### src/rtl/aes_sbox_unit.sv
// AES forward S-box for one byte: b = affine(inv(a)) over GF(2^8)/0x11B.
// Ports: clk, rst_n (sync, active-low), a[7:0] in, b[7:0] comb, b_q[7:0] reg.
module aes_sbox_unit (
  input  logic       clk,
  input  logic       rst_n,
  input  logic [7:0] a,
  output logic [7:0] b,
  output logic [7:0] b_q
);

  // GF(2^8) multiply, reduction by x^8+x^4+x^3+x+1.
  function automatic logic [7:0] gf_mul(
    input logic [7:0] x,
    input logic [7:0] y
  );
    logic [7:0] p;
    logic [7:0] t;
    p = 8'h00;
    t = x;
    for (int i = 0; i < 8; i++) begin
      if (y[i]) p = p ^ t;
      t = {t[6:0], 1'b0} ^ (t[7] ? 8'h1b : 8'h00);
    end
    return p;
  endfunction

  function automatic logic [7:0] rotl(
    input logic [7:0] x,
    input int unsigned n
  );
    logic [15:0] w;
    w = {x, x} << n;
    return w[15:8];
  endfunction

  logic [7:0] sq [1:7];
  logic [7:0] inv_a;
  logic [7:0] sbox_d;
  logic [7:0] sbox_q;

  // inv(a) = a^254 = a^2 * a^4 * ... * a^128; squaring is
  // cheap (linear), so only six real multipliers are needed.
  // a = 0 falls out as 0 naturally.
  always_comb begin
    sq[1] = gf_mul(a, a);
    for (int k = 2; k < 8; k++) begin
      sq[k] = gf_mul(sq[k-1], sq[k-1]);
    end
    inv_a = sq[1];
    for (int k = 2; k < 8; k++) begin
      inv_a = gf_mul(inv_a, sq[k]);
    end
  end

  always_comb begin
    b = inv_a
      ^ rotl(inv_a, 1)
      ^ rotl(inv_a, 2)
      ^ rotl(inv_a, 3)
      ^ rotl(inv_a, 4)
      ^ 8'h63;
  end

  always_comb begin
    sbox_d = rst_n ? b : 8'h00;
  end

  always_ff @(posedge clk) begin
    sbox_q <= sbox_d;
  end

  assign b_q = sbox_q;

endmodule

### config.mk
export PLATFORM = asap7
export DESIGN_NAME = aes_sbox_unit
export DESIGN_NICKNAME = d
export VERILOG_FILES = /design/src/rtl/aes_sbox_unit.sv
export SDC_FILE = /design/constraint.sdc
export NUM_CORES = 1
export LEC_CHECK = 0
export BUFFER_PORTS_ARGS = -buffer_cell BUFx4_ASAP7_75t_R
export CORE_ASPECT_RATIO = 0.5
export CORE_UTILIZATION = 65
export CORNER = BC
export DETAILED_ROUTE_END_ITERATION = 6
export PLACE_DENSITY = 0.84
export SLEW_MARGIN = 25
export SYNTH_ARGS = -nofsm -noshare
export SYNTH_HDL_FRONTEND = slang
export SYNTH_SLANG_ARGS = --single-unit
export TNS_END_PERCENT = 30
### constraint.sdc
# times in ps, capacitances in fF
create_clock -name clk -period 2080 [get_ports clk]
set_clock_uncertainty 20 [all_clocks]
set_input_delay 104 -clock clk [delete_from_list [all_inputs] [get_ports clk]]
set_output_delay 104 -clock clk [all_outputs]
set_load 1 [all_outputs]
==> impl_metrics.py, run 1 <==
metrics = {
    "synthesis": {
        "postSynthAreaPerCell_um2": 0.123,
        "main_combinational_cell_family_by_area_after_synthesis": "XOR/XNOR gates",
        "synth-warning-count": 1,
        "synth_top_area_frac": 0.299,
        "synth_compound_gate_area_share": 0.254,
        "adder_cell_share_of_the_synthesized_area": 0.000591,
        "yosys.cell_types.count": 51,
        "synth_area_leaders": "XNOR2x2_ASAP7_75t_R, AND2x2_ASAP7_75t_R, AO21x1_ASAP7_75t_R, XNOR2x1_ASAP7_75t_R, XOR2x2_ASAP7_75t_R",
        "dominant_synthesized_flop_cell": "DFFHQNx1_ASAP7_75t_R",
        "synth_top_cells_by_count": "XNOR2x2_ASAP7_75t_R, AND2x2_ASAP7_75t_R, AO21x1_ASAP7_75t_R",
        "ys_ff_latch": 8,
        "ys_async_sr_fraction": 0,
        "post_synth_instance_area_um2": 222,
        "synth.most_common_cell": "XNOR2x2_ASAP7_75t_R",
        "synth_top_cell_by_area": "XNOR2x2_ASAP7_75t_R",
        "synth-simple-area-share": 0.271,
        "netlist_instances": 1802,
        "syn_nets": 1812,
        "post_synth_xor_area_fraction": 0.413,
        "synth_seq_area_share": 0.0105,
    },
    "placement": {
        "buffer_ports.inserted": 25,
        "dp_wirelength_mm": 3.87,
        "pre_cts_slack_ps": 430,
        "weighted_congestion_at_the_end_of_routability_driven_global_placement": 0.640,
    },
    "floorplan": {
        "core_area_um2": 338,
        "placementRows": 48,
        "die_w_um": 28.1,
        "initial_utilization": 0.657,
        "boundaryPins": 26,
        "die-area_um2": 424,
        "die_height_um": 15.1,
    },
    "clocking": {
        "clock-root-buffer": "BUFx8_ASAP7_75t_R",
        "cts.repair.resized": 0,
        "tritoncts": "done",
        "tritoncts.num_buffers": 3,
        "postCtsHoldBufs": 0,
        "clk_pin_slew_worst_paths_ps": 7,
        "cts_post_setup_buffers_inserted": 0,
        "cts-root-to-sink-buffers": 2,
        "cts_num_sinks": 8,
        "htree_levels": 1,
    },
    "worst_setup_path": {
        "crit_path_end": "b[5]",
        "cell_mode_on_critical_path": "XNOR2x1_ASAP7_75t_R",
        "setup.worst_path.class": "primary input to output port",
        "timing.critical_path.from_type": "primary input",
        "cp_peak_stage_delay_ps": 48,
        "cp_max_fo": 34,
        "worst_ep_required_time_ps": 1956,
        "critical-path-slowest-cell": "OR4x2_ASAP7_75t_R",
        "critical_path.endpoint_type": "output port",
        "worst-endpoint-arrival_ps": 1542,
        "worstSetupStartpoint": "a[1]",
    },
    "timing": {
        "maxClockFrequency_mhz": 600,
        "slew_viol_final": 0,
        "timing.final.setup_violations": 0,
        "totalNegativeSetupSlack_ps": 0,
        "finalCriticalPeriod_ps": 1666,
        "hold-worst-slack_ps": 79.9,
        "final_critical_path_setup_slack_ps": 414,
        "timing.final.hold_violations": 0,
        "grt_setup_unrepaired": "false",
        "tightest_pin_transition_ps": 103,
        "max-slew-margin-rel": 0.678,
        "timing.final.crit_share": 0.801,
    },
    "detailed_routing": {
        "routed_via_density": 8.59,
        "final_antenna_net_count": 0,
        "drc_errors": 0,
        "route.vias.total": 16100,
        "first_iter_violations": 352,
        "drt-pass1-iter-count": 6,
        "detail_route.wl_per_cell_um": 2.56,
        "wirelength_mm": 4.81,
    },
    "worst_hold_path": {
        "min-delay-path-class": "primary input to register",
    },
    "layout": {
        "drive_gt1_frac": 0.577,
        "largest_register_ff_count": 8,
        "insertedDiodeCount": 0,
        "flow.area_growth_from_synthesis_pct": -1.02,
        "design.final.nets": 1766,
    },
    "job": {
        "timing.max_cap.violations": 0,
    },
    "outcome": {
        "status": "complete, no violations",
    },
    "global_route": {
        "grt_use_total": 0.133,
        "wire_length_of_the_first_global_routing_pass_mm": 7.36,
        "first_global_vias": 13800,
        "grt_remaining_overflow": 0,
        "largest_net_degree_at_the_start_of_global_routing": 35,
    },
}
-- stage by stage --
step,util,instances,instance area (µm²)
finish,0.650,1875,220
global route,0.650,1875,220
detailed placement,0.649,1872,219
floorplan,-,1802,222
CTS,0.650,1875,220
global placement,0.649,1872,219
-- worst min-delay path by stage --
stage | depth (start not counted) | slack (ps) | from | to
after global routing | 2 | 80 | rst_n | b_q[6]$_SDFF_PN0_
after detailed placement | 2 | 112 | rst_n | b_q[2]$_SDFF_PN0_
after floorplan | 1 | 86 | rst_n | b_q[5]$_SDFF_PN0_
final | 2 | 80 | rst_n | b_q[2]$_SDFF_PN0_
after global placement | 2 | 112 | rst_n | b_q[2]$_SDFF_PN0_
after CTS | 2 | 80 | rst_n | b_q[2]$_SDFF_PN0_
-- layout make-up --
type / count / area, µm²
clock buffer: 3 / 0.525
tap: 121 / 3.53
inverter: 52 / 2.36
timing repair buffer: 25 / 2.55
sequential: 8 / 2.33
multi-input combinational: 1666 / 208
fill: 1835 / 118
-- placed cells by master, fill, tap and decap left out, types with 46 or more instances in the layout --
cell                   n
AND3x1_ASAP7_75t_R    80
XOR2x2_ASAP7_75t_R    74
INVx1_ASAP7_75t_R     46
XNOR2x2_ASAP7_75t_R  414
OA21x2_ASAP7_75t_R    93
NAND2x1_ASAP7_75t_R   89
AO21x1_ASAP7_75t_R   136
XNOR2x1_ASAP7_75t_R   68
AND2x2_ASAP7_75t_R   208
OR3x1_ASAP7_75t_R     64
OA211x2_ASAP7_75t_R   67
-- worst max-delay path, delay by kind of cell --
kind	cells	cell delay, ps
AO/OA/AOI/OAI	12	337
XOR/XNOR	22	617
buffers and inverters	3	88
AND/OR/NAND/NOR	12	365
-- kinds of logic (layout without fill, tap and decap cells) --
kind of cell    count (synthesis)  after routing
compound gates                473            473
xor+xnor                      565            565
fa+ha+maj                       1              1
buf+inv                       128             80
flops                           8              8
simple gates                  627            627
-- routing by layer --
metal,up-vias,track usage,routed length [µm]
M1,6033,-,-
M2,8880,0.339,1820
M3,1140,0.271,2340
M4,44,0.0183,613
M5,0,0.00664,34
M6,0,0,0
M7,-,0,0
Power of run 1 is not shown: default switching activity piles up to over one toggle a cycle in this logic, so the estimate is an artifact.
==> run 2: changes to the inputs <==
--- a/config.mk
+++ b/config.mk
@@ -7,10 +7,10 @@
 export LEC_CHECK = 0
 export BUFFER_PORTS_ARGS = -buffer_cell BUFx4_ASAP7_75t_R
 export CORE_ASPECT_RATIO = 0.5
-export CORE_UTILIZATION = 65
+export CORE_UTILIZATION = 59
 export CORNER = BC
 export DETAILED_ROUTE_END_ITERATION = 6
-export PLACE_DENSITY = 0.84
+export PLACE_DENSITY = 0.81
 export SLEW_MARGIN = 25
 export SYNTH_ARGS = -nofsm -noshare
 export SYNTH_HDL_FRONTEND = slang
==> constraint.sdc (replaced) <==
# times in ps, capacitances in fF
create_clock -name clk -period 1410 [get_ports clk]
set_clock_uncertainty 20 [all_clocks]
set_input_delay 70.5 -clock clk [delete_from_list [all_inputs] [get_ports clk]]
set_output_delay 70.5 -clock clk [all_outputs]
set_load 1 [all_outputs]
==> run 2 against run 1 <==
Effect of this change:
- sequential share of layout area fell by 0.12 points
- wire length rose by 8.5%
- largest cell class unchanged
- critical endpoint unchanged
- highest routed layer unchanged
- critical path type unchanged
- non-clock buffer count rose by 281
- die area rose by 9.1%
==> impl_metrics.py, run 2 (same netlist as run 1, synthesis figures left out) <==
metrics = {
    "floorplan": {
        "die-area_um2": 463,
        "core_area_um2": 370,
        "initial_utilization": 0.601,
        "placementRows": 50,
        "die_w_um": 29.4,
        "boundaryPins": 26,
        "die_height_um": 15.7,
    },
    "placement": {
        "dpl_cell_area_um2": 242,
        "buffer_ports.inserted": 25,
        "dp_cells": 2118,
        "dp_wirelength_mm": 4.30,
        "weighted_congestion_at_the_end_of_routability_driven_global_placement": 0.627,
    },
    "timing": {
        "grt_setup_unrepaired": "true",
        "timing.final.crit_share": 0.994,
        "tightest_pin_transition_ps": 79.2,
        "slew_viol_final": 0,
        "maxClockFrequency_mhz": 714,
        "max-slew-margin-rel": 0.752,
        "timing.final.hold_violations": 0,
        "finalCriticalPeriod_ps": 1401,
        "timing.final.setup_violations": 0,
    },
    "clocking": {
        "cts_num_sinks": 8,
        "htree_levels": 1,
        "tritoncts.num_buffers": 3,
        "cts-root-to-sink-buffers": 2,
        "tritoncts": "done",
        "clock-root-buffer": "BUFx8_ASAP7_75t_R",
        "postCtsHoldBufs": 0,
        "clk_pin_slew_worst_paths_ps": 8,
    },
    "detailed_routing": {
        "first_iter_violations": 311,
        "drc_errors": 0,
        "routed_via_density": 8.03,
        "detail_route.wl_per_cell_um": 2.41,
        "wirelength_mm": 5.22,
        "route.vias.total": 17400,
        "final_antenna_net_count": 0,
        "drt-pass1-iter-count": 4,
    },
    "global_route": {
        "wire_length_of_the_first_global_routing_pass_mm": 7.87,
        "grt_use_total": 0.131,
        "grt_remaining_overflow": 0,
        "first_global_vias": 15200,
        "largest_net_degree_at_the_start_of_global_routing": 23,
    },
    "worst_setup_path": {
        "worst-endpoint-arrival_ps": 1311,
        "timing.critical_path.from_type": "primary input",
        "critical-path-slowest-cell": "OR4x2_ASAP7_75t_R",
        "worst_ep_required_time_ps": 1320,
        "setup.worst_path.class": "primary input to output port",
        "cell_mode_on_critical_path": "XNOR2x2_ASAP7_75t_R",
        "critical_path.endpoint_type": "output port",
        "cp_max_fo": 7,
        "cp_peak_stage_delay_ps": 40,
    },
    "layout": {
        "stdcell_area_um2": 249,
        "layout_commonest_cell": "XNOR2x2_ASAP7_75t_R",
        "drive_gt1_frac": 0.645,
        "design.final.nets": 2048,
        "final_cells": 2162,
        "insertedDiodeCount": 0,
        "largest_register_ff_count": 8,
        "flow.area_growth_from_synthesis_pct": 12.0,
        "mostFrequentLayoutCells": "XNOR2x2_ASAP7_75t_R, BUFx3_ASAP7_75t_R, AND2x2_ASAP7_75t_R",
    },
    "job": {
        "timing.max_cap.violations": 0,
    },
    "worst_hold_path": {
        "min-delay-path-class": "primary input to register",
    },
    "outcome": {
        "status": "complete, no violations",
    },
}
==> run 2: cell types whose count changed in the layout (fill, tap and decap cells not counted), sizes merged <==
| cell | before | now |
|---|---|---|
| AO21 | 142 | 143 |
| BUF | 28 | 309 |
==> run 2: layer usage <==
layer  vias to the layer above  track usage  wire length [µm]
M1                        6594            -                 -
M4                          55       0.0270               738
M6                           0            0                 0
M5                           0      0.00747                45
M3                        1169        0.276              2560
M2                        9540        0.316              1870
M7                           -            0                 0
==> run 2: per-stage QoR <==
step	TNS (ps)	hold slack, ps	setup WS [ps]	utilization
after floorplan	0	52.4	27.2	-
after global placement	-24.7	78.8	-7.38	0.655
after detailed placement	-74.4	78.7	-14.5	0.655
after CTS	0	45.6	0.469	0.659
after global routing	-61.0	46.0	-9.41	0.673
final	0	45.6	8.98	0.673
==> run 2: worst paths after layout <==
path,from,slack [ps],cells past startpoint,endpoint
worst max-delay path,a[5],9,54,b[5]
worst min-delay path,rst_n,46,2,b_q[5]$_SDFF_PN0_
==> run 2: final cells by class <==
type	count	area [µm²]
multi-input combinational	1667	210
fill	1831	121
inverter	52	2.42
sequential	8	2.33
timing repair buffer	306	30.1
clock buffer	3	0.525
tap	126	3.67
==> run 2: repair_timing <==
item                                    in CTS  in global routing
pin swaps                                   27                122
gates resized for setup                      4                 63
gates cloned                                 0                  1
endpoints found under the setup margin       8                  8
setup buffers                               11                 30
==> run 2: worst max-delay path: cells and delay by family <==
kind	cells	cell delay [ps]
simple gates	14	339
compound gates	12	260
xor+xnor	20	496
buf+inv	8	124
Power of run 2 is left out for the same reason.
==> run 3: changes to the inputs <==
--- a/config.mk
+++ b/config.mk
@@ -7,10 +7,12 @@
 export LEC_CHECK = 0
 export BUFFER_PORTS_ARGS = -buffer_cell BUFx4_ASAP7_75t_R
 export CORE_ASPECT_RATIO = 0.5
-export CORE_UTILIZATION = 59
+export CORE_UTILIZATION = 60
 export CORNER = BC
+export CTS_BUF_LIST = BUFx4_ASAP7_75t_R
 export DETAILED_ROUTE_END_ITERATION = 6
-export PLACE_DENSITY = 0.81
+export PLACE_DENSITY = 0.82
+export SETUP_SLACK_MARGIN = 50.0
 export SLEW_MARGIN = 25
 export SYNTH_ARGS = -nofsm -noshare
 export SYNTH_HDL_FRONTEND = slang
==> run 3 against run 2 <==
Effect of this change:
- via count shrank 1.0%
- die area fell by 1.5%
- sequential share of layout area hardly changed
- clock-buffer cell count unchanged
- critical path depth down 1
- wire length decreased by 1.9%
- global-route usage about the same
- final cell count shrank 3.6%
- setup slack improved by 1.1 ps
- first-iteration DRC count is 16% higher
==> impl_metrics.py, run 3 (same netlist as run 1, synthesis figures left out) <==
metrics = {
    "outcome": {
        "status": "complete, no violations",
    },
    "worst_setup_path": {
        "cp.depth": 53,
        "critical_path.endpoint_type": "output port",
        "worst_ep_required_time_ps": 1320,
        "critical-path-slowest-cell": "OR4x2_ASAP7_75t_R",
        "cell_mode_on_critical_path": "XNOR2x2_ASAP7_75t_R",
        "timing.critical_path.from_type": "primary input",
        "setup.worst_path.class": "primary input to output port",
        "worst-endpoint-arrival_ps": 1309,
        "cp_max_fo": 8,
        "critical_path.top_delay_family": "XOR/XNOR gates",
        "cp_num_buf_inv": 7,
        "cp_peak_stage_delay_ps": 39,
    },
    "layout": {
        "final_cells": 2084,
        "largest_register_ff_count": 8,
        "insertedDiodeCount": 0,
        "mostFrequentLayoutCells": "XNOR2x2_ASAP7_75t_R, AND2x2_ASAP7_75t_R, BUFx3_ASAP7_75t_R",
        "design.final.nets": 1970,
        "layout_commonest_cell": "XNOR2x2_ASAP7_75t_R",
        "fin_util": 0.660,
        "flow.area_growth_from_synthesis_pct": 9.04,
        "drive_gt1_frac": 0.631,
    },
    "clocking": {
        "tritoncts": "done",
        "cts-root-to-sink-buffers": 2,
        "cts_num_sinks": 8,
        "htree_levels": 1,
        "clock-root-buffer": "BUFx4_ASAP7_75t_R",
        "clk_pin_slew_worst_paths_ps": 10,
        "tritoncts.num_buffers": 3,
    },
    "global_route": {
        "grt_use_total": 0.131,
        "grt_remaining_overflow": 0,
        "wire_length_of_the_first_global_routing_pass_mm": 7.87,
        "first_global_vias": 15000,
        "largest_net_degree_at_the_start_of_global_routing": 23,
    },
    "floorplan": {
        "placementRows": 50,
        "boundaryPins": 26,
        "initial_utilization": 0.605,
        "die_height_um": 15.6,
        "die_w_um": 29.2,
        "core_area_um2": 367,
        "die-area_um2": 456,
    },
    "timing": {
        "timing.final.setup_violations": 0,
        "timing.final.hold_violations": 0,
        "tightest_pin_transition_ps": 79.9,
        "timing.final.crit_share": 0.993,
        "maxClockFrequency_mhz": 714,
        "max-slew-margin-rel": 0.750,
        "final_critical_path_setup_slack_ps": 10.1,
        "slew_viol_final": 0,
        "grt_setup_unrepaired": "true",
        "finalCriticalPeriod_ps": 1400,
    },
    "worst_hold_path": {
        "min_delay_path_depth": 2,
        "min-delay-path-class": "primary input to register",
    },
    "detailed_routing": {
        "routed_via_density": 8.24,
        "route.layer.m2.wl_mm": 1.89,
        "first_iter_violations": 360,
        "route.vias.total": 17200,
        "detail_route.wl_per_cell_um": 2.46,
        "top_routing_layer_in_use": "M5",
        "drc_errors": 0,
        "wirelength_mm": 5.12,
        "final_antenna_net_count": 0,
        "detail_route_m3_wl_mm": 2.48,
        "m4WireLength_um": 717,
        "drt-pass1-iter-count": 4,
    },
    "placement": {
        "pre_cts_slack_ps": -6.92,
        "dp_cells": 2022,
        "buffer_ports.inserted": 25,
        "weighted_congestion_at_the_end_of_routability_driven_global_placement": 0.632,
        "dp_wirelength_mm": 4.14,
    },
    "job": {
        "timing.max_cap.violations": 0,
    },
}
## run 3: changes by cell type in the layout (fill, tap and decap cells not counted), sizes merged
cell / previous run / this run
BUF: 309 / 229
XNOR2: 482 / 484
AO21: 143 / 142
XOR2: 83 / 84
## run 3: path summary, 6_finish.rpt
path,startpoint,end,slack (ps)
setup / recovery,a[2],b[1],10
hold / removal,rst_n,b_q[5]$_SDFF_PN0_,42
## run 3: metal layers
metal,up-vias,global-route usage
M3,1266,0.269
M2,9434,0.331
M6,0,0
M7,-,0
M1,6439,-
M4,41,0.0240
M5,0,0.00455
## run 3: layout make-up
cell class | count | area [µm²]
inverter | 52 | 2.43
multi-input combinational | 1669 | 210
tap | 126 | 3.67
sequential | 8 | 2.33
clock buffer | 3 | 0.306
timing repair buffer | 226 | 23.1
fill | 1834 | 125
## run 3: stage by stage
step	TNS, ps	hold slack (ps)	cell area, µm²
floorplan	0	52.4	222
global placement	-8.35	78.6	233
detailed placement	-26.1	78.7	233
CTS	0	42.3	240
global route	-68.0	42.1	242
finish	0	42.1	242
## run 3: timing repair
| action | CTS | global route |
|---|---|---|
| cloned | 5 | 0 |
| pin swaps | 81 | 74 |
| setup buffers | 42 | 12 |
| resized for setup | 45 | 19 |
| setup endpoints to repair | 8 | 8 |
| hold buffers | 0 | 0 |
Power of run 3 is left out for the same reason.
